This run uses the IHP SG13G2 PDK with a modified .lib file. The gates' delay, capacitance and power values were changed, so the results differ from those of the original IHP SG13G2. The other PDK files (.lef, .gds, wire RC) are unchanged.

--- src/rtl/pipe_scoreboard_if.sv ---
// Scoreboard issue/lookup bundle between the ID stage and pipe_scoreboard.
// master = ID-stage decode logic, slave = the scoreboard itself.
interface pipe_scoreboard_if #(
  parameter int NUM_REGS = 32,
  parameter int REG_AW   = 5,
  parameter int NUM_RD   = 2,
  parameter int LAT_W    = 2
);
  logic                     issue_valid;
  logic                     issue_we;
  logic [REG_AW-1:0]        issue_rd;
  logic [LAT_W-1:0]         issue_lat;
  logic [NUM_RD-1:0]        src_valid;
  logic [NUM_RD*REG_AW-1:0] src_addr;
  logic                     flush;
  logic                     stall;
  logic                     issue_fire;
  logic [NUM_RD*LAT_W-1:0]  fwd_dist;
  logic [NUM_REGS-1:0]      busy_vec;

  modport master (
    output issue_valid, issue_we, issue_rd, issue_lat, src_valid, src_addr, flush,
    input  stall, issue_fire, fwd_dist, busy_vec
  );

  modport slave (
    input  issue_valid, issue_we, issue_rd, issue_lat, src_valid, src_addr, flush,
    output stall, issue_fire, fwd_dist, busy_vec
  );
endinterface

--- src/rtl/pipe_scoreboard.sv ---
// pipe_scoreboard: per-register write-back countdown for the in-order pipeline.
// Each architectural register holds the number of cycles until its pending
// write lands in the register file. Sources are looked up combinationally to
// produce the ID stall, a per-port bypass distance and a busy vector.
// Optional feature: define SCOREBOARD_FWD_EN to let sources whose countdown is
// within FWD_WIN proceed via the bypass network instead of stalling.
module pipe_scoreboard #(
  parameter int NUM_REGS = 32,
  parameter int REG_AW   = 5,
  parameter int NUM_RD   = 2,
  parameter int MAX_LAT  = 3,
  parameter int LAT_W    = 2,
  parameter int FWD_WIN  = 2
) (
  input  logic             clock,
  input  logic             reset,
  pipe_scoreboard_if.slave sb
);

  localparam logic [LAT_W:0]  MAX_LAT_W  = (LAT_W+1)'(MAX_LAT);
  localparam logic [REG_AW:0] NUM_REGS_W = (REG_AW+1)'(NUM_REGS);
`ifdef SCOREBOARD_FWD_EN
  localparam logic [LAT_W-1:0] FWD_LIM = LAT_W'(FWD_WIN);
`else
  // Without bypassing the window collapses to zero: any pending write stalls.
  localparam logic [LAT_W-1:0] FWD_LIM = LAT_W'(FWD_WIN * 0);
`endif

  logic [LAT_W-1:0]  cnt_reg  [NUM_REGS];
  logic [LAT_W-1:0]  cnt_next [NUM_REGS];
  logic [LAT_W-1:0]  lat_eff;
  logic              load;
  logic [NUM_RD-1:0] hazard;
  logic              stall_int;
  logic              fire_int;

  // Oversized latencies are clamped to the longest supported one.
  assign lat_eff = ({1'b0, sb.issue_lat} > MAX_LAT_W) ? MAX_LAT_W[LAT_W-1:0] : sb.issue_lat;

  // Only real register writes with a nonzero latency create an entry.
  assign load = fire_int & sb.issue_we & (sb.issue_rd != '0) & (sb.issue_lat != '0);

  // Per-register next count: decrement, then the WAW-safe max with a new issue.
  for (genvar gi = 0; gi < NUM_REGS; gi++) begin : g_reg
    if (gi == 0) begin : g_zero
      assign cnt_next[gi] = '0;
    end else begin : g_live
      logic [LAT_W-1:0] dec;
      assign dec = (cnt_reg[gi] != '0) ? cnt_reg[gi] - 1'b1 : '0;
      assign cnt_next[gi] = (load && (sb.issue_rd == REG_AW'(gi)) && (lat_eff > dec)) ? lat_eff : dec;
    end
    assign sb.busy_vec[gi] = (cnt_reg[gi] != '0);
  end

  // Counter bank; reset clears every pending write immediately.
  always_ff @(posedge clock or negedge reset) begin
    if (!reset) begin
      for (int r = 0; r < NUM_REGS; r++) cnt_reg[r] <= '0;
    end else begin
      for (int r = 0; r < NUM_REGS; r++) cnt_reg[r] <= cnt_next[r];
    end
  end

  // Per-port lookup against the current counts (older instructions only).
  for (genvar gi = 0; gi < NUM_RD; gi++) begin : g_port
    logic [REG_AW-1:0] addr;
    logic [LAT_W-1:0]  src_cnt;
    assign addr    = sb.src_addr[gi*REG_AW +: REG_AW];
    assign src_cnt = ({1'b0, addr} < NUM_REGS_W) ? cnt_reg[addr] : '0;
    assign hazard[gi] = sb.src_valid[gi] & (src_cnt != '0) & ~(src_cnt <= FWD_LIM);
`ifdef SCOREBOARD_FWD_EN
    assign sb.fwd_dist[gi*LAT_W +: LAT_W] = sb.src_valid[gi] ? src_cnt : '0;
`else
    assign sb.fwd_dist[gi*LAT_W +: LAT_W] = '0;
`endif
  end

  // Flush overrides stall; nothing issues or stalls while reset is held.
  assign stall_int     = reset & sb.issue_valid & ~sb.flush & (|hazard);
  assign fire_int      = reset & sb.issue_valid & ~sb.flush & ~stall_int;
  assign sb.stall      = stall_int;
  assign sb.issue_fire = fire_int;

endmodule
--- src/flat_wrapper.sv ---
// flat-port wrapper written by rule: the top's interface ports become plain ports
module pipe_scoreboard_flat 
#(
  parameter int NUM_REGS = 32,
  parameter int REG_AW   = 5,
  parameter int NUM_RD   = 2,
  parameter int MAX_LAT  = 3,
  parameter int LAT_W    = 2,
  parameter int FWD_WIN  = 2
)
  (clock, reset, sb_issue_valid, sb_issue_we, sb_issue_rd, sb_issue_lat, sb_src_valid, sb_src_addr, sb_flush, sb_stall, sb_issue_fire, sb_fwd_dist, sb_busy_vec);
  pipe_scoreboard_if #(.NUM_REGS(NUM_REGS), .REG_AW(REG_AW), .NUM_RD(NUM_RD), .LAT_W(LAT_W)) sb_i ();
  input  logic clock;
  input  logic reset;
  input wire logic [$bits(sb_i.issue_valid)-1:0] sb_issue_valid;
  input wire logic [$bits(sb_i.issue_we)-1:0] sb_issue_we;
  input wire logic [$bits(sb_i.issue_rd)-1:0] sb_issue_rd;
  input wire logic [$bits(sb_i.issue_lat)-1:0] sb_issue_lat;
  input wire logic [$bits(sb_i.src_valid)-1:0] sb_src_valid;
  input wire logic [$bits(sb_i.src_addr)-1:0] sb_src_addr;
  input wire logic [$bits(sb_i.flush)-1:0] sb_flush;
  output wire logic [$bits(sb_i.stall)-1:0] sb_stall;
  output wire logic [$bits(sb_i.issue_fire)-1:0] sb_issue_fire;
  output wire logic [$bits(sb_i.fwd_dist)-1:0] sb_fwd_dist;
  output wire logic [$bits(sb_i.busy_vec)-1:0] sb_busy_vec;
  assign sb_i.issue_valid = sb_issue_valid;
  assign sb_i.issue_we = sb_issue_we;
  assign sb_i.issue_rd = sb_issue_rd;
  assign sb_i.issue_lat = sb_issue_lat;
  assign sb_i.src_valid = sb_src_valid;
  assign sb_i.src_addr = sb_src_addr;
  assign sb_i.flush = sb_flush;
  assign sb_stall = sb_i.stall;
  assign sb_issue_fire = sb_i.issue_fire;
  assign sb_fwd_dist = sb_i.fwd_dist;
  assign sb_busy_vec = sb_i.busy_vec;
  pipe_scoreboard #(.NUM_REGS(NUM_REGS), .REG_AW(REG_AW), .NUM_RD(NUM_RD), .MAX_LAT(MAX_LAT), .LAT_W(LAT_W), .FWD_WIN(FWD_WIN)) u_core (.clock(clock), .reset(reset), .sb(sb_i));
endmodule
--- config.mk ---
export PLATFORM = ihp-sg13g2
export DESIGN_NAME = pipe_scoreboard_flat
export DESIGN_NICKNAME = d
export VERILOG_FILES = /design/src/rtl/pipe_scoreboard_if.sv /design/src/rtl/pipe_scoreboard.sv /design/src/flat_wrapper.sv
export SDC_FILE = /design/constraint.sdc
export NUM_CORES = 1
export LEC_CHECK = 0
export ABC_AREA = 1
export BUFFER_PORTS_ARGS = -buffer_cell sg13g2_buf_2
export CORE_ASPECT_RATIO = 0.7
export CORE_MARGIN = 17
export CORE_UTILIZATION = 60
export DETAILED_ROUTE_END_ITERATION = 12
export LIB_FILES = /design/modified/sg13g2_stdcell_typ_1p20V_25C.lib
export PLACE_DENSITY = 0.82
export SYNTH_ARGS = -nofsm -noshare
export SYNTH_HDL_FRONTEND = slang
export SYNTH_SLANG_ARGS = --single-unit
--- constraint.sdc ---
create_clock -name clock -period 2.9 [get_ports clock]
set_input_delay 0.145 -clock clock [delete_from_list [all_inputs] [get_ports clock]]
set_output_delay 0.145 -clock clock [all_outputs]
set_load 0.05 [all_outputs]
--- ihp-sg13g2_excerpts/config.mk ---
# Excerpt of ihp-sg13g2/config.mk
# A value set with ?= is a default, which the design's own settings replace.
export DONT_USE_CELLS += \
sg13g2_lgcp_1 \
sg13g2_sighold \
sg13g2_slgcp_1 \
sg13g2_dfrbp_2
export MIN_ROUTING_LAYER    ?= Metal2
export MAX_ROUTING_LAYER    ?= Metal5
--- ihp-sg13g2_excerpts/tech.lef ---
# Excerpt of ihp-sg13g2/lef/sg13g2_tech.lef
LAYER Metal2
  TYPE ROUTING ;
  DIRECTION VERTICAL ;
  PITCH 0.48 ;
  WIDTH 0.20 ;
END Metal2
LAYER Metal3
  TYPE ROUTING ;
  DIRECTION HORIZONTAL ;
  PITCH 0.42 ;
  WIDTH 0.20 ;
END Metal3
LAYER Metal4
  TYPE ROUTING ;
  DIRECTION VERTICAL ;
  PITCH 0.48 ;
  WIDTH 0.20 ;
END Metal4
LAYER Metal5
  TYPE ROUTING ;
  DIRECTION HORIZONTAL ;
  PITCH 0.42 ;
  WIDTH 0.20 ;
END Metal5
# Excerpt of ihp-sg13g2/lef/sg13g2_stdcell.lef
SITE CoreSite
  CLASS CORE ;
  SIZE 0.48 BY 3.78 ;
END CoreSite
--- ihp-sg13g2_excerpts/setRC.tcl ---
# Excerpt of ihp-sg13g2/setRC.tcl
# kohm/um and pF/um, for estimates until the routed wires are extracted.
set_layer_rc -layer Metal2 -resistance 2.53519E-03 -capacitance 1.69121E-04
set_layer_rc -layer Metal3 -resistance 1.54329E-03 -capacitance 1.82832E-04
set_layer_rc -layer Metal4 -resistance 6.31424E-04 -capacitance 1.66454E-04
set_layer_rc -layer Metal5 -resistance 6.84051E-04 -capacitance 8.57431E-05
set_wire_rc -signal -resistance 2.07259E-03 -capacitance 1.73072E-04
set_wire_rc -clock -resistance 2.48603E-03 -capacitance 1.44812E-04
--- ihp-sg13g2_excerpts/modified/cells.lib ---
/* modified .lib: these are not the original PDK's values */
/* Excerpt of the modified library that the flow read. Cells: for some kinds of gate, the type with
   the most instances after synthesis of the first run. Some cells of the worst setup path after
   layout of the first run are included. Some of that path's arcs have their delay table, with only
   the index points near the path's slews and loads. The other tables are samples, cut to their
   first index points. Other cells, attributes and tables are omitted. */
/* /design/modified/sg13g2_stdcell_typ_1p20V_25C.lib (modified) */
library (sg13g2_stdcell_typ_1p20V_25C) {
  delay_model : table_lookup;
  capacitive_load_unit (1,pf);
  leakage_power_unit : "1pW";
  time_unit : "1ns";
  voltage_unit : "1V";
  nom_voltage : 1.2;
  power_lut_template (POWER_7x7ds1) {
    variable_1 : input_transition_time;
    variable_2 : total_output_net_capacitance;
  }
  lu_table_template (TIMING_DELAY_7x7ds1) {
    variable_1 : input_net_transition;
    variable_2 : total_output_net_capacitance;
  }
  power_lut_template (passive_POWER_7x1ds1) {
    variable_1 : input_transition_time;
  }
  cell (sg13g2_a21oi_2) {
    area : 14.5152;
    cell_leakage_power : 270.156;
    pin (Y) {
      direction : "output";
      function : "!((A1*A2)+B1)";
      max_capacitance : 0.6;
      timing () {
        related_pin : "A1";
        timing_sense : negative_unate;
        timing_type : combinational;
        cell_rise (TIMING_DELAY_7x7ds1) {
          index_1 ("0.0186, 0.0966");
          index_2 ("0.001, 0.0468");
          values ( \
            "0.082817, 0.346329", \
            "0.130558, 0.409132" \
          );
        }
      }
    }
    pin (A1) {
      direction : "input";
      capacitance : 0.00627808;
      rise_capacitance : 0.00621876;
      fall_capacitance : 0.0063374;
    }
    pin (A2) {
      direction : "input";
      capacitance : 0.0065667;
      rise_capacitance : 0.00666507;
      fall_capacitance : 0.00646834;
    }
    pin (B1) {
      direction : "input";
      capacitance : 0.00609132;
      rise_capacitance : 0.00624418;
      fall_capacitance : 0.00593844;
    }
  }
  cell (sg13g2_and2_1) {
    area : 9.072;
    cell_leakage_power : 178.893;
    pin (X) {
      direction : "output";
      function : "(A*B)";
      max_capacitance : 0.3;
      timing () {
        related_pin : "A";
        timing_sense : positive_unate;
        timing_type : combinational;
        cell_rise (TIMING_DELAY_7x7ds1) {
          index_1 ("0.0186, 0.0966");
          index_2 ("0.001, 0.0234");
          values ( \
            "0.0875127, 0.178308", \
            "0.130003, 0.222083" \
          );
        }
      }
    }
    pin (A) {
      direction : "input";
      capacitance : 0.0031782;
      rise_capacitance : 0.00318046;
      fall_capacitance : 0.00317593;
    }
    pin (B) {
      direction : "input";
      capacitance : 0.00317015;
      rise_capacitance : 0.00323687;
      fall_capacitance : 0.00310343;
    }
  }
  cell (sg13g2_buf_1) {
    area : 7.2576;
    cell_leakage_power : 135.69;
    pin (X) {
      direction : "output";
      function : "A";
      max_capacitance : 0.3;
    }
    pin (A) {
      direction : "input";
      capacitance : 0.00226339;
      rise_capacitance : 0.00229273;
      fall_capacitance : 0.00223405;
    }
  }
  cell (sg13g2_buf_16) {
    area : 45.36;
    pin (X) {
      direction : "output";
      function : "A";
      max_capacitance : 4.8;
      timing () {
        related_pin : "A";
        timing_sense : positive_unate;
        timing_type : combinational;
        cell_rise (TIMING_DELAY_7x7ds1) {
          index_1 ("0.0186, 0.0966");
          index_2 ("0.001, 0.3744");
          values ( \
            "0.107462, 0.249489", \
            "0.179731, 0.32405" \
          );
        }
      }
    }
    pin (A) {
      direction : "input";
      capacitance : 0.0170499;
      rise_capacitance : 0.0173358;
      fall_capacitance : 0.016764;
    }
  }
  cell (sg13g2_dfrbpq_1) {
    area : 48.9888;
    cell_leakage_power : 576.883;
    pin (Q) {
      direction : "output";
      function : "IQ";
      max_capacitance : 0.3;
      timing () {
        related_pin : "CLK";
        timing_sense : non_unate;
        timing_type : rising_edge;
        cell_fall (TIMING_DELAY_7x7ds1) {
          index_1 ("0.0186, 0.0966");
          index_2 ("0.001, 0.0234");
          values ( \
            "0.30857, 0.418236", \
            "0.383788, 0.493706" \
          );
        }
      }
    }
    pin (CLK) {
      direction : "input";
      capacitance : 0.00390525;
      rise_capacitance : 0.00418678;
      fall_capacitance : 0.00357679;
      internal_power () {
        rise_power (passive_POWER_7x1ds1) {
          index_1 ("0.0186, 0.0966, 0.174");
          values ( \
            "0.0142504, 0.013752, 0.0137861" \
          );
        }
      }
    }
    pin (D) {
      direction : "input";
      capacitance : 0.00200166;
      rise_capacitance : 0.00198744;
      fall_capacitance : 0.00201591;
    }
    pin (RESET_B) {
      direction : "input";
      capacitance : 0.00717219;
      rise_capacitance : 0.00718619;
      fall_capacitance : 0.00716052;
    }
    ff (IQ,IQN) {
      clear : "RESET_B'";
      clocked_on : "CLK";
      next_state : "D";
    }
  }
  cell (sg13g2_inv_1) {
    area : 5.4432;
    cell_leakage_power : 63.6332;
    pin (Y) {
      direction : "output";
      function : "!(A)";
      max_capacitance : 0.3;
      timing () {
        related_pin : "A";
        timing_sense : negative_unate;
        timing_type : combinational;
        cell_rise (TIMING_DELAY_7x7ds1) {
          index_1 ("0.0186, 0.0966, 0.174");
          index_2 ("0.001, 0.0234");
          values ( \
            "0.0220042, 0.0908397", \
            "0.0426217, 0.136296", \
            "0.0529215, 0.172302" \
          );
        }
      }
    }
    pin (A) {
      direction : "input";
      capacitance : 0.0041578;
      rise_capacitance : 0.00423284;
      fall_capacitance : 0.00408278;
    }
  }
  cell (sg13g2_nand2_1) {
    area : 7.2576;
    cell_leakage_power : 73.9335;
    pin (Y) {
      direction : "output";
      function : "!(A*B)";
      max_capacitance : 0.3;
      timing () {
        related_pin : "B";
        timing_sense : negative_unate;
        timing_type : combinational;
        cell_rise (TIMING_DELAY_7x7ds1) {
          index_1 ("0.0966, 0.174, 0.3294");
          index_2 ("0.001, 0.0234");
          values ( \
            "0.0637287, 0.162837", \
            "0.0804442, 0.205082", \
            "0.102543, 0.271268" \
          );
        }
      }
      internal_power () {
        related_pin : "B";
        rise_power (POWER_7x7ds1) {
          index_1 ("0.0186, 0.0966");
          index_2 ("0.001, 0.0234, 0.039");
          values ( \
            "0.00255114, 0.0027441, 0.00271182", \
            "0.00235163, 0.00256606, 0.00257286" \
          );
        }
      }
    }
    pin (A) {
      direction : "input";
      capacitance : 0.00303023;
      rise_capacitance : 0.00307402;
      fall_capacitance : 0.00298643;
    }
    pin (B) {
      direction : "input";
      capacitance : 0.00312703;
      rise_capacitance : 0.00325083;
      fall_capacitance : 0.00300321;
    }
  }
  cell (sg13g2_nor2_1) {
    area : 7.2576;
    cell_leakage_power : 112.776;
    pin (Y) {
      direction : "output";
      function : "!(A+B)";
      max_capacitance : 0.3;
      internal_power () {
        related_pin : "B";
        rise_power (POWER_7x7ds1) {
          index_1 ("0.0186, 0.0966");
          index_2 ("0.001, 0.0234, 0.039");
          values ( \
            "0.00223291, 0.00265055, 0.00265306", \
            "0.00214952, 0.00239736, 0.00243286" \
          );
        }
      }
    }
    pin (A) {
      direction : "input";
      capacitance : 0.00361841;
      rise_capacitance : 0.00358449;
      fall_capacitance : 0.00365232;
    }
    pin (B) {
      direction : "input";
      capacitance : 0.00347368;
      rise_capacitance : 0.0035614;
      fall_capacitance : 0.00338595;
    }
  }
  cell (sg13g2_nor2b_2) {
    area : 12.7008;
    pin (Y) {
      direction : "output";
      function : "!(A+!B_N)";
      max_capacitance : 0.6;
      timing () {
        related_pin : "A";
        timing_sense : negative_unate;
        timing_type : combinational;
        cell_rise (TIMING_DELAY_7x7ds1) {
          index_1 ("0.0186, 0.0966");
          index_2 ("0.001, 0.0468");
          values ( \
            "0.0374807, 0.20364", \
            "0.0625925, 0.246736" \
          );
        }
      }
    }
    pin (A) {
      direction : "input";
      capacitance : 0.00674926;
      rise_capacitance : 0.0069353;
      fall_capacitance : 0.00656324;
    }
    pin (B_N) {
      direction : "input";
      capacitance : 0.00318976;
      rise_capacitance : 0.00324277;
      fall_capacitance : 0.00313674;
    }
  }
  cell (sg13g2_o21ai_1) {
    area : 9.072;
    cell_leakage_power : 139.304;
    pin (Y) {
      direction : "output";
      function : "!((A1+A2)*B1)";
      max_capacitance : 0.3;
      timing () {
        related_pin : "A1";
        timing_sense : negative_unate;
        timing_type : combinational;
        cell_rise (TIMING_DELAY_7x7ds1) {
          index_1 ("0.0186, 0.0966, 0.174");
          index_2 ("0.001, 0.0234");
          values ( \
            "0.0728572, 0.243753", \
            "0.10393, 0.279075", \
            "0.124134, 0.309304" \
          );
        }
      }
    }
    pin (A1) {
      direction : "input";
      capacitance : 0.00374242;
      rise_capacitance : 0.00384524;
      fall_capacitance : 0.0036396;
    }
    pin (A2) {
      direction : "input";
      capacitance : 0.00370807;
      rise_capacitance : 0.00391557;
      fall_capacitance : 0.00350056;
    }
    pin (B1) {
      direction : "input";
      capacitance : 0.00356269;
      rise_capacitance : 0.00366258;
      fall_capacitance : 0.0034628;
    }
  }
  cell (sg13g2_tielo) {
    area : 7.2576;
    cell_leakage_power : 67.6822;
    pin (L_LO) {
      direction : "output";
      function : "0";
    }
  }
}
# results with the modified .lib
-- Use of the excerpt's cells after synthesis of the first run
- instances and area (cell ; number ; area of all instances (um^2)):
    nand2_1 ; 278 ; 2017.6
    inv_1 ; 100 ; 544.3
    nor2_1 ; 82 ; 595.1
    dfrbpq_1 ; 62 ; 3037.3
    o21ai_1 ; 44 ; 399.2
    buf_1 ; 19 ; 137.9
    buf_16 ; 8 ; 362.9
    nor2b_2 ; 2 ; 25.4
    a21oi_2 ; 1 ; 14.5
    and2_1 ; 1 ; 9.1
    tielo ; 1 ; 7.3
    other types (14) ; 199 ; 1926.9
    total ; 797 ; 9077.4

-- Cell delays on the worst setup path of the routed design of the first run
With extracted wires. A load is pins plus wire; the timer also models wire resistance, so a delay can differ from the table's value at that load.
- kind: register -> output
- launch clock arrival: 0.6283 ns
- arc by arc (cell ; timing arc ; edges ; wire delay to the input (ns) ; slew at the input (ns) ; fanout ; load capacitance (pF) ; cell delay (ns)):
    dfrbpq_1 ; CLK to Q ; rise to fall ; 0.0000 ; 0.0670 ; 3 ; 0.0120 ; 0.4091
    nand2b_2 ; A_N to Y ; fall to fall ; 0.0000 ; 0.0903 ; 3 ; 0.0350 ; 0.2391
    o21ai_1 ; A1 to Y ; fall to rise ; 0.0014 ; 0.1430 ; 1 ; 0.0026 ; 0.1293
    nand2b_1 ; A_N to Y ; rise to rise ; 0.0000 ; 0.0993 ; 1 ; 0.0050 ; 0.1195
    nand3_1 ; A to Y ; rise to fall ; 0.0000 ; 0.0492 ; 1 ; 0.0067 ; 0.1097
    nand2_1 ; B to Y ; fall to rise ; 0.0001 ; 0.1008 ; 1 ; 0.0069 ; 0.0911
    nand2_2 ; A to Y ; rise to fall ; 0.0000 ; 0.0666 ; 1 ; 0.0039 ; 0.0584
    nand3_1 ; B to Y ; fall to rise ; 0.0000 ; 0.0403 ; 2 ; 0.0170 ; 0.1046
    nand2_2 ; A to Y ; rise to fall ; 0.0004 ; 0.1072 ; 2 ; 0.0135 ; 0.1028
    nor2b_2 ; A to Y ; fall to rise ; 0.0002 ; 0.0779 ; 3 ; 0.0326 ; 0.1803
    buf_8 ; A to X ; rise to rise ; 0.0010 ; 0.1872 ; 5 ; 0.0373 ; 0.2613
    buf_16 ; A to X ; rise to rise ; 0.0006 ; 0.0736 ; 1 ; 0.0530 ; 0.1781
- data arrival time: 2.6161 ns
- required time: 2.7550 ns
- setup slack: 0.1389 ns

# results with the modified .lib
==> flow_results.org, run 1 <==
** Layout
- At the end of the flow, the number of nets in the layout was 939.
- Final antenna diode count :: 0
- The register with the most flip-flops in the layout has 62 of them.
- Share of layout cells above drive strength 1 :: 0.198
- After filler insertion, the fill cell instance count of the layout stands at 721.
- Layout overhead on the synthesized area :: 16.8%
- For this run, the number of standard cells in the final layout without fillers is 915.

** Logic synthesis
- Number of unique standard cell types used by synthesis :: 25
- In the synthesized netlist, the number of instances is 797.
- After synthesis, the mean cell area works out to 11.4 um^2.
- The share of the Yosys chip area taken by registers is 0.335.
- The synthesized design contains 62 register bits.
- Warning count from the yosys run :: 1
- The mapped netlist covers 0.00908 mm^2.

** Critical path
- For this run, the slowest stage of the critical path takes 410 ps.
- At the worst endpoint, the arrival time is 2620 ps.
- The worst register-to-register path has a depth of 14.
- STA classifies the critical path endpoint as a primary output.
- Critical-path top delay cell :: dfrbpq_1
- List of cells traversed by the critical path :: nand2b_2, o21ai_1, nand2b_1, nand3_1, nand2_1, nand2_2, nand3_1, nand2_2, nor2b_2, buf_8, buf_16
- For flop-to-flop paths, the worst setup slack is 180 ps.
- STA puts the critical path data required time at 2760 ps.
- Along the worst path, the maximum fanout reaches 5.
- The worst setup path is launched from a flop.
- The critical path is of the flop to primary output type.

** CTS
- After clock tree synthesis, the clock-pin slew on the worst setup and hold paths is 70 ps.
- Clock Sink Count :: 62
- Clk Tree Root Cell :: buf_8
- TritonCTS built the clock tree.
- The longest clock path from root to sink contains 2 buffers.
- Num CTS Buffers :: 17
- The H-tree was split into 4 levels.
- For the worst-skew pair, the clock arrives at the later sink with an insertion delay of 640 ps.

** Timing
- Fin crit period :: 2760 ps
- The number of max-slew violations in the final report was 0.
- WHS :: 172 ps
- Count of endpoints failing setup in the final report :: 0
- Static timing analysis puts the maximum clock frequency at 0.362 GHz.
- Actual slew at the worst max-slew pin :: 575 ps
- Headroom to the max-slew limit :: 0.771
- RSZ-0062 raised after global routing :: yes
- Final worst-path cycle share :: 0.952
- The max-fanout violation count is 1.
- For the final database, setup skew stands at 9.66 ps.
- The count of endpoints failing hold in the final timing report was 0.

** Global routing
- Entering global routing, the biggest net connects 17 pins.
- Wire length of the first global-routing pass :: 33.1 mm
- After global routing the overflow that remains totals 0.
- The number of global-route vias before repair was 5,293.
- Antenna violations before repair :: 0
- In the global route stage, overall resource usage came out at 0.115.

** Placed design
- Number of placed cells counting well taps :: 877
- Routability-driven placement finished with a final weighted congestion of 0.517.
- The count of buffers added on input and output ports is 56.
- Post-detail-place hpwl :: 16.5 mm

** Routing
- 1st-pass router iterations :: 4
- Post-route DRC violation count :: 0
- Routed Wire Length :: 21.3 mm
- Mean routed wirelength per cell :: 23.3 um
- Using the TritonRoute via totals, the vias-per-cell ratio works out to 6.06.
- Total number of vias :: 5,548
- Violation count after the first detailed-route iteration :: 446
- Detail Route Antenna Nets :: 0

** Floorplanning
- I/O pin count :: 62
- Core ar. :: 0.0144 mm^2
- Row generation in the floorplan step produced 26 rows.
- Die height :: 137 um
- Measured along the x axis, the die boundary spans 181 um.
- Tap insertion was completed with 0 tapcells.
- The die covers 0.0248 mm^2.
- Starting utilization of the core area :: 0.631

** Job
- Max-cap violations :: 0

** Outcome
- Failing checks :: fanout limit
- Status :: complete, but fails checks

** Hold path
- Hold Path Stages :: 6
- The tightest min-delay check is of the input port to flop type.

** Pwr
- Pwr Total :: 0.00292 W
- The worst-case IR drop observed on VDD is 5910 uV.
- Power per cell area :: 275 mW/mm^2
- In this run the static leakage power is 346 nW.
[placed cells by master (no fill, tap or decap), drive strengths merged]
cell type / instances
a21oi: 2
and2: 1
buf: 151
dfrbpq: 62
dlygate4sd3: 2
inv: 110
nand2: 284
nand2b: 7
nand3: 113
nor2: 89
nor2b: 14
nor3: 31
o21ai: 44
tielo: 5
[per-stage QoR]
stage	area (um^2)	setup slack (ps)	utilization	setup TNS, ps
6_report	10600	139	0.737	0
2_1_floorplan	9110	477	-	0
3_5_place_dp	9480	154	0.659	0
4_1_cts	10300	2.13	0.718	0
5_1_grt	10600	-53.7	0.737	-143
3_3_place_gp	9480	231	0.659	0
[cell type report]
class,instances,area (um^2),share of cell area
inverter,108,619,0.0584
clock buffer,17,749,0.0707
sequential,62,3110,0.293
tie,5,36.3,0.00342
timing repair buffer,136,1280,0.121
multi-input combinational,585,4800,0.453
clock inverter,2,10.9,0.00103
[cell usage after synthesis (all sizes together)]
cell | count | area (um^2)
nand2b | 7 | 68.9
nand3 | 113 | 1030
nor3 | 31 | 281
buf | 41 | 720
and2 | 1 | 9.07
tielo | 1 | 7.26
dfrbpq | 62 | 3040
nor2 | 89 | 671
nand2 | 284 | 2080
nor2b | 14 | 134
inv | 108 | 617
a21oi | 2 | 23.6
o21ai | 44 | 399
[cell families after synthesis]
group,count (synthesis),synth area share
compound gates,46,0.0466
buf+inv,149,0.147
flops,62,0.335
other cells,1,0.000800
simple gates,539,0.471
[power breakdown]
part           switching [W]  total, W  internal (W)
combinational       0.000129  0.000193     0.0000640
sequential       0.000000350   0.00148       0.00148
clock               0.000369   0.00125      0.000878
total               0.000498   0.00292       0.00242
[routing by layer]
metal | wire length, um | global-route usage
Metal5 | 36 | 0
Metal4 | 1390 | 0.00271
Metal3 | 10300 | 0.201
Metal2 | 9610 | 0.261
[worst paths after layout]
| check | startpoint | end |
|---|---|---|
| setup / recovery | u_core.cnt_reg[8] | sb_issue_fire |
| hold / removal | sb_issue_rd[1] | u_core.cnt_reg[37] |
| setup reg to reg | u_core.cnt_reg[8] | u_core.cnt_reg[54] |
| hold reg to reg | u_core.cnt_reg[12] | u_core.cnt_reg[12] |
| max in group asynchronous | reset | u_core.cnt_reg[21] |
| min in group asynchronous | reset | u_core.cnt_reg[39] |
[worst max-delay path: cells and delay by family, from the launching register on]
| family | cells | cell delay (ps) |
|---|---|---|
| buf+inv | 2 | 440 |
| simple gates | 8 | 1000 |
| flops | 1 | 410 |
| compound gates | 1 | 130 |
[timing repair]
item,CTS,global route
hold buffers,1,1
resized for setup,8,64
setup buffers,4,14
hold endpoints to repair,4,1
pin swaps,0,11
setup endpoints to repair,1,47
(Power assumes the default switching activity.)
==> run 2: changes to the inputs <==
--- a/config.mk
+++ b/config.mk
@@ -5,14 +5,12 @@
 export SDC_FILE = /design/constraint.sdc
 export NUM_CORES = 1
 export LEC_CHECK = 0
-export ABC_AREA = 1
 export BUFFER_PORTS_ARGS = -buffer_cell sg13g2_buf_2
 export CORE_ASPECT_RATIO = 0.7
 export CORE_MARGIN = 17
-export CORE_UTILIZATION = 60
+export CORE_UTILIZATION = 38
 export DETAILED_ROUTE_END_ITERATION = 12
 export LIB_FILES = /design/modified/sg13g2_stdcell_typ_1p20V_25C.lib
-export PLACE_DENSITY = 0.82
 export SYNTH_ARGS = -nofsm -noshare
 export SYNTH_HDL_FRONTEND = slang
 export SYNTH_SLANG_ARGS = --single-unit
# results with the modified .lib
==> run 2 against run 1 <==
  * Clock skew decreased by 4.2 ps
  * Cell area decreased by 5.8%
  * Critical path depth decreased by 1
  * The run ends with fanout limit, setup timing unresolved
  * Routed wire length decreased by 4.6%
  * Global-route usage decreased by 2.7 points
  * Clock-buffer cell count unchanged
  * Register-to-register slack got worse by 450 ps
  * Final cell count decreased by 25%
==> flow_results.org, run 2 <==
** Timing
- Fin crit period :: 3170 ps
- Setup repair after global routing could not meet its margin everywhere.
- Count of endpoints failing setup in the final report :: 50
- Max-fanout violation count :: 1
- Maximum clock rate :: 0.315 GHz
- Clock skew :: 5.49 ps
- The number of max-slew violations in the final report is 0.
- Across all setup checks in the final design, the least slack found is -273 ps.
- Final count of hold timing violations :: 0
- For the pin with the worst max-slew slack, the measured transition is 723 ps.
- Dividing the final minimum period by the clock period gives 1.09.
- For the final routed database, the setup TNS stands at -6640 ps.
- Headroom to the max-slew limit came out at 0.712.

** Global routing
- Final global-route overflow total :: 0
- Antenna violations before repair :: 0
- Largest net degree at the start of global routing :: 17
- Wire length of the first global-routing pass :: 30.8 mm
- In the global route stage, overall resource usage came out at 0.0872.
- Via count of the first global-routing pass :: 4,533

** Routing
- Post-route DRC violation count :: 0
- After detailed routing, the number of vias per cell comes to 6.41.
- After detailed routing, the Metal4 layer carries 754 um of wire.
- Detail Route Antenna Nets :: 0
- Total number of vias :: 4,381
- Violation count after the first detailed-route iteration :: 263
- Metal3 wire len :: 10.4 mm
- The detailed router put a total of 9.00 mm of wire on Metal2.
- 1st-pass router iterations :: 4
- The final layout contains routed wiring with a total length of 20.3 mm.
- Mean routed wirelength per cell :: 29.7 um

** Critical path
- CP endpoint kind :: flop
- Worst Reg-to-Reg Cells :: 10
- Along the worst path, the maximum fanout reaches 8.
- The critical path is of the flop to flop type.
- Critical path startpoint category :: flop
- STA puts the critical path data required time at 3290 ps.
- Arrival time of the worst setup path :: 3560 ps

** Outcome
- Failing checks :: fanout limit, setup timing
- Status :: complete, but fails checks

** Layout
- Highest-count cells in the layout ignoring fill and taps :: buf_1, o21ai_1, buf_2
- After the last flow step, the layout net total stands at 707.
- The area growth from synthesis to layout is 29.6%.
- The sequential cells in the finished layout cover a total of 0.00307 mm^2.
- Leaving out fill and tap cells, the most frequent cell in the layout is buf_1.
- Share of layout cells above drive strength 1 :: 0.234
- Final antenna diode count :: 0
- The register with the most flip-flops in the layout has 62 of them.
- Measured on the finished design, the core utilization comes to 0.502.
- Filler cell count :: 1,164
- Footprint of the multi-input gates :: 0.00403 mm^2

** Logic synthesis
- The most common cell in the synthesized netlist is o21ai_1.
- The synthesized netlist occupies a cell area of 0.00771 mm^2.
- Number of flip-flops and latches in the synthesized netlist :: 62
- After technology mapping, the gate count stands at 526.
- Post-synthesis average cell area :: 14.7 um^2
- After synthesis, the netlist uses 31 different library cells.
- The biggest area contributor in the post-synthesis netlist is dfrbpq_1.
- In the post-synthesis netlist, the biggest area contributors are dfrbpq_1, o21ai_1, mux4_1.
- Proportion of synthesized chip area in sequential cells :: 0.394
- By count the netlist is led by o21ai_1, dfrbpq_1, inv_1, nor2_1, buf_1.
- Warning count from the yosys run :: 1
- Main synth FF type :: dfrbpq_1
- The share of synthesized area in the top cell type comes to 0.394.

** CTS
- Bufs on Longest Clock Path :: 2
- For this design, the sink count on the clock tree is 62.
- Count of hold buffers inserted by post-cts repair :: 0
- CTS built an H-tree with a depth of 4.
- Clock-pin transition on the worst setup and hold timing paths :: 70 ps
- Clock tree from TritonCTS :: built
- Clock tree synthesis inserted a total of 17 buffers.
- Clock tree synthesis selected as its root buffer the cell buf_8.
- The later pin in the worst-skew pair is clocked with a latency of 630 ps.

** Floorplanning
- Die height :: 153 um
- I/O pin count :: 62
- The die is 204 um wide.
- The floorplan step defined a die boundary enclosing 0.0313 mm^2.
- The floorplan step defined a core boundary enclosing 0.0199 mm^2.
- Tapcell count :: 0
- After floorplanning, the core was divided into 31 placement rows.
- The initial utilization of the core area, before any placement, comes to 0.387.

** Pwr
- Maximum ir drop on the vdd rail :: 3030 uV
- Dividing total power by cell area gives a power density of 292 mW/mm^2.
- In this run the static leakage power is 802 nW.

** Placed design
- Final weighted congestion of routability-driven global placement :: 0.552
- Post-detail-place hpwl :: 15.6 mm
- Number of port buffers :: 56

** Job
- Across the run, the number of max-cap violations was 0.

** Hold path
- Hold Path Stages :: 5
- Type of the most critical hold path :: input port to flop
-- run 2: changes by cell type in the layout (fill, tap and decap cells not counted), moves of 20 or more --
cell and delta:
nand4_1 +22, nand2b_1 +21, o21ai_1 +50, buf_1 +39, inv_1 -48, nand2_1 -252, nor2_1 -35, nand3_1 -105
or4_1 +20
-- run 2: worst paths after layout --
path	from	to	slack, ps
max reg2reg	u_core.cnt_reg[49]	u_core.cnt_reg[11]	-270
min	sb_issue_rd[1]	u_core.cnt_reg[50]	80
max in group asynchronous	reset	u_core.cnt_reg[39]	1270
min in group asynchronous	reset	u_core.cnt_reg[16]	510
min reg2reg	u_core.cnt_reg[1]	u_core.cnt_reg[1]	590
max	u_core.cnt_reg[49]	u_core.cnt_reg[11]	-270
-- run 2: cell families (layout without fill, tap and decap cells) --
family          Yosys count  in the layout  synth area share
flops                    62             62             0.394
buf+inv                 103            256             0.106
mux                      14             14            0.0614
other cells               1              5          0.000941
simple gates            223            223             0.282
compound gates          123            123             0.156
-- run 2: cell type report --
class                   count  area share
clock buffers              17      0.0750
inverters                  51      0.0278
repair buffers            186       0.181
multi-input cells         360       0.403
clock inverters             2     0.00109
tie cells                   5     0.00363
flip-flops and latches     62       0.308
-- run 2: layer usage --
metal | track usage | vias to the layer above | share of wire
Metal4 | 0 | 8 | 0.037
Metal5 | 0.00156 | - | 0.0075
Metal2 | 0.185 | 2053 | 0.44
Metal3 | 0.163 | 122 | 0.51
Metal1 | - | 2198 | -
-- run 2: critical path, cell delays in order, from the launching register on --
cell	delay, ps
dfrbpq_2	410
nor2_2	150
mux4_1	330
a221oi_1	210
a21oi_2	290
buf_2	320
nand4_1	300
buf_8	350
buf_8	200
nor3_2	140
a21o_1	230
-- run 2: power by group --
group,switching (W),internal [W]
Clock,0.000363,0.000877
Combinational,0.000120,0.0000795
Sequential,0.000000334,0.00148
Total,0.000484,0.00243
-- run 2: timing repair --
| action | CTS | global route |
|---|---|---|
| pin swaps | 31 | 8 |
| resized for setup | 45 | 43 |
| setup buffers | 16 | 5 |
| endpoints found under the hold margin | 0 | 0 |
| setup endpoints to repair | 55 | 61 |
-- run 2: stage by stage --
stage / setup slack (ps) / instances / instance area [um^2] / hold slack (ps) / power [W]
final: -273 / 683 / 9990 / 78.3 / 0.00292
after detailed placement: -202 / 647 / 8660 / 549 / 0.00168
after floorplan: 62.9 / 530 / 7740 / 339 / 0.00162
after global placement: -132 / 647 / 8660 / 554 / 0.00168
after global routing: -464 / 683 / 9990 / 59.5 / 0.00298
after CTS: -253 / 682 / 9820 / 39.6 / 0.00292
==> run 3: changes to the inputs <==
--- a/config.mk
+++ b/config.mk
@@ -7,8 +7,8 @@
 export LEC_CHECK = 0
 export BUFFER_PORTS_ARGS = -buffer_cell sg13g2_buf_2
 export CORE_ASPECT_RATIO = 0.7
-export CORE_MARGIN = 17
-export CORE_UTILIZATION = 38
+export CORE_MARGIN = 20
+export CORE_UTILIZATION = 30
 export DETAILED_ROUTE_END_ITERATION = 12
 export LIB_FILES = /design/modified/sg13g2_stdcell_typ_1p20V_25C.lib
 export SYNTH_ARGS = -nofsm -noshare
==> constraint.sdc (replaced) <==
create_clock -name clock -period 3.6 [get_ports clock]
set_input_delay 0.18 -clock clock [delete_from_list [all_inputs] [get_ports clock]]
set_output_delay 0.18 -clock clock [all_outputs]
set_load 0.05 [all_outputs]
# results with the modified .lib
==> run 3 against run 2 <==
  * The flow finishes with violations (fanout limit)
  * Final cell count down 9.2%
  * First-iteration DRC count decreased by 16%
  * Non-clock buffer count down 63
  * Routed wire length shrank 2.4%
  * Flip-flop and latch count did not move
  * Total power decreased by 20%
  * Cell area down 9.1%
  * Highest routed layer unchanged
==> flow_results.org, run 3 (same netlist as run 2, synthesis figures left out) <==
** Timing
- The number of max-slew violations in the final report was 0.
- After layout, the minimum clock period comes to 3430 ps.
- Measured against its own limit, the worst slew margin works out to 0.724.
- Final count of hold timing violations :: 0
- Maximum clock rate :: 0.291 GHz
- Final worst-path cycle share :: 0.953
- Clock skew :: 15.9 ps
- Count of endpoints failing setup in the final report :: 0
- Max-fanout violation count :: 1
- At the pin with the least slew margin, the transition time is 691 ps.

** Layout
- In the final layout, the share of cells above drive strength 1 is 0.182.
- The repair_antennas step left the layout with diodes totalling 0.
- Total Nets Final :: 644
- Post-route non-filler standard cell count :: 620
- The library cell used most frequently in the layout, excluding fill and tap cells, is o21ai_1.
- Filler cell count :: 1,584
- Highest-count cells in the layout ignoring fill and taps :: o21ai_1, buf_1, buf_2
- Largest register FFs :: 62
- Layout overhead on the synthesized area :: 17.7%

** Placed design
- Buffers placed on the I/O ports in this run total 56.
- Post-detail-place hpwl :: 15.8 mm
- Including well taps, the total number of placed cells is 588.
- Final weighted congestion of routability-driven global placement :: 0.561

** Pwr
- Power per cell area :: 257 mW/mm^2
- Internal power contribution :: 0.00195 W
- Combinational share of power :: 0.060
- Clock power frac :: 0.429
- Part of the power in registers :: 0.511
- Pwr Total :: 0.00233 W
- Static leakage power :: 1190 nW
- Of the total power, the share spent switching nets is 0.163.
- Maximum ir drop on the vdd rail :: 2580 uV
- Switching component of the power :: 0.000380 W

** CTS
- Clock-pin slew was measured on the worst setup and hold paths at 70 ps.
- Clk Tree Root Cell :: buf_8
- Number of levels the H-tree was split into :: 4
- Clock latency on the worst-skew pair :: 640 ps
- TritonCTS built the clock tree.
- Count of hold buffers inserted by post-cts repair :: 0
- Num CTS Buffers :: 17
- Clock Sink Count :: 62
- In this run the deepest clock path goes through 2 buffers.

** Floorplanning
- The die is 174 um tall.
- Chip Width :: 232 um
- I/O pin count :: 62
- Std-Cell Rows :: 34
- The total area inside the core boundary comes to 0.0246 mm^2.
- Total die area :: 0.0403 mm^2
- The initial utilization of the core area, before any placement, comes to 0.314.
- Tapcell count :: 0

** Critical path
- Among cell families on the critical path, the largest total delay comes from simple AND/OR/NAND/NOR gates.
- Critical-path top delay cell :: dfrbpq_1
- For the worst setup path, the data arrival time is 3250 ps.
- Data on the critical path is required at its endpoint by 3420 ps.
- STA classifies the critical path endpoint as a primary output.
- The critical path in this run is classified as flop to primary output.
- List of cells traversed by the critical path :: or2_1, mux2_1, or2_1, a22oi_1, buf_2, nand3_1, or2_1, nor2_1, buf_8
- STA classifies the critical path startpoint as a flop.
- The number of cells on the worst reg-to-reg path is 9.
- Critical path buffers and inverters :: 2
- On the worst path, the slowest cell contributes a delay of 430 ps.
- In this run the worst path has a maximum fanout of 4.
- In this run the number of cells on the critical path is 9.
- Most common cell on crit path :: or2_1

** Outcome
- The flow ran to the end, but the final reports show violations.
- The checks that failed: fanout limit.

** Routing
- After detailed routing, the total wire length is 19.8 mm.
- Detail Route Antenna Nets :: 0
- Mean routed wirelength per cell :: 32.0 um
- In this run, the number of DRC markers left after iteration 0 of detailed routing was 222.
- After detailed routing, the number of remaining DRC violations is 0.
- Using the TritonRoute via totals, the vias-per-cell ratio works out to 6.71.
- The final route contains 4,159 vias.
- The first TritonRoute pass finished after 4 iterations.

** Global routing
- The first global-routing pass estimated 29.2 mm of wire.
- Overall Global Routing Usage :: 0.0643
- Largest net degree at the start of global routing :: 17
- Global routing finished with a remaining overflow of 0.
- Via count of the first global-routing pass :: 4,162
- Antenna violations before repair :: 0

** Hold path
- The worst hold path passes through 4 cells.
- Type of the most critical hold path :: input port to flop

** Job
- Max-cap violations :: 0
run 3: through the flow:
| step | utilization | worst slack [ps] | setup TNS [ps] | hold WS, ps | instance area (um^2) |
|---|---|---|---|---|---|
| after floorplan | - | 763 | 0 | 374 | 7740 |
| after global placement | 0.330 | 410 | 0 | 546 | 8110 |
| after detailed placement | 0.331 | 128 | 0 | 558 | 8120 |
| after CTS | 0.366 | 9.56 | 0 | 44.9 | 8970 |
| after global routing | 0.370 | -39.8 | -39.8 | 76.9 | 9080 |
| final | 0.370 | 168 | 0 | 74.2 | 9080 |
run 3: final cells by class:
cell class              instances  area [um^2]  share of cell area
clock buffers                  17          749              0.0826
inverters                      51          278              0.0306
multi-input cells             360         3880               0.427
repair buffers                123         1050               0.116
flip-flops and latches         62         3080               0.339
clock inverters                 2         10.9             0.00120
tie cells                       5         36.3             0.00400
run 3: final timing paths:
| kind | startpoint | endpoint | slack (ps) |
|---|---|---|---|
| min | sb_issue_rd[4] | u_core.cnt_reg[15] | 70 |
| max in group asynchronous | reset | u_core.cnt_reg[1] | 1260 |
| min in group asynchronous | reset | u_core.cnt_reg[7] | 170 |
| max | u_core.cnt_reg[40] | sb_issue_fire | 170 |
| max reg2reg | u_core.cnt_reg[51] | u_core.cnt_reg[3] | 240 |
| min reg2reg | u_core.cnt_reg[57] | u_core.cnt_reg[57] | 590 |
run 3: power by group through the flow:
stage                     combinational, W  clock, W  sequential [W]
after floorplan                  0.0000914         0         0.00122
after global placement            0.000130         0         0.00121
after detailed placement          0.000134         0         0.00121
after CTS                         0.000137   0.00102         0.00119
after global routing              0.000148   0.00105         0.00119
final                             0.000140   0.00100         0.00119
run 3: metal layers:
| metal | vias to the layer above | part of all wire | global-route usage | wire (um) |
|---|---|---|---|---|
| Metal1 | 2074 | - | - | - |
| Metal2 | 1963 | 0.45 | 0.136 | 9010 |
| Metal3 | 113 | 0.51 | 0.121 | 10000 |
| Metal4 | 9 | 0.034 | 0.000759 | 677 |
| Metal5 | - | 0.0052 | 0 | 104 |
run 3: worst reg2reg max path, stage delays in order (launching register included):
cell,delay [ps]
dfrbpq_2,440
nor2_2,190
mux4_1,350
a221oi_1,210
a21oi_2,390
buf_1,280
nand4_1,200
buf_1,450
nor4_1,330
a21o_1,280
run 3: repair_timing:
| action | in CTS | in global routing |
|---|---|---|
| pin swaps | 1 | 4 |
| gates resized for setup | 13 | 24 |
| endpoints found under the setup margin | 2 | 2 |
| setup buffers | 4 | 10 |
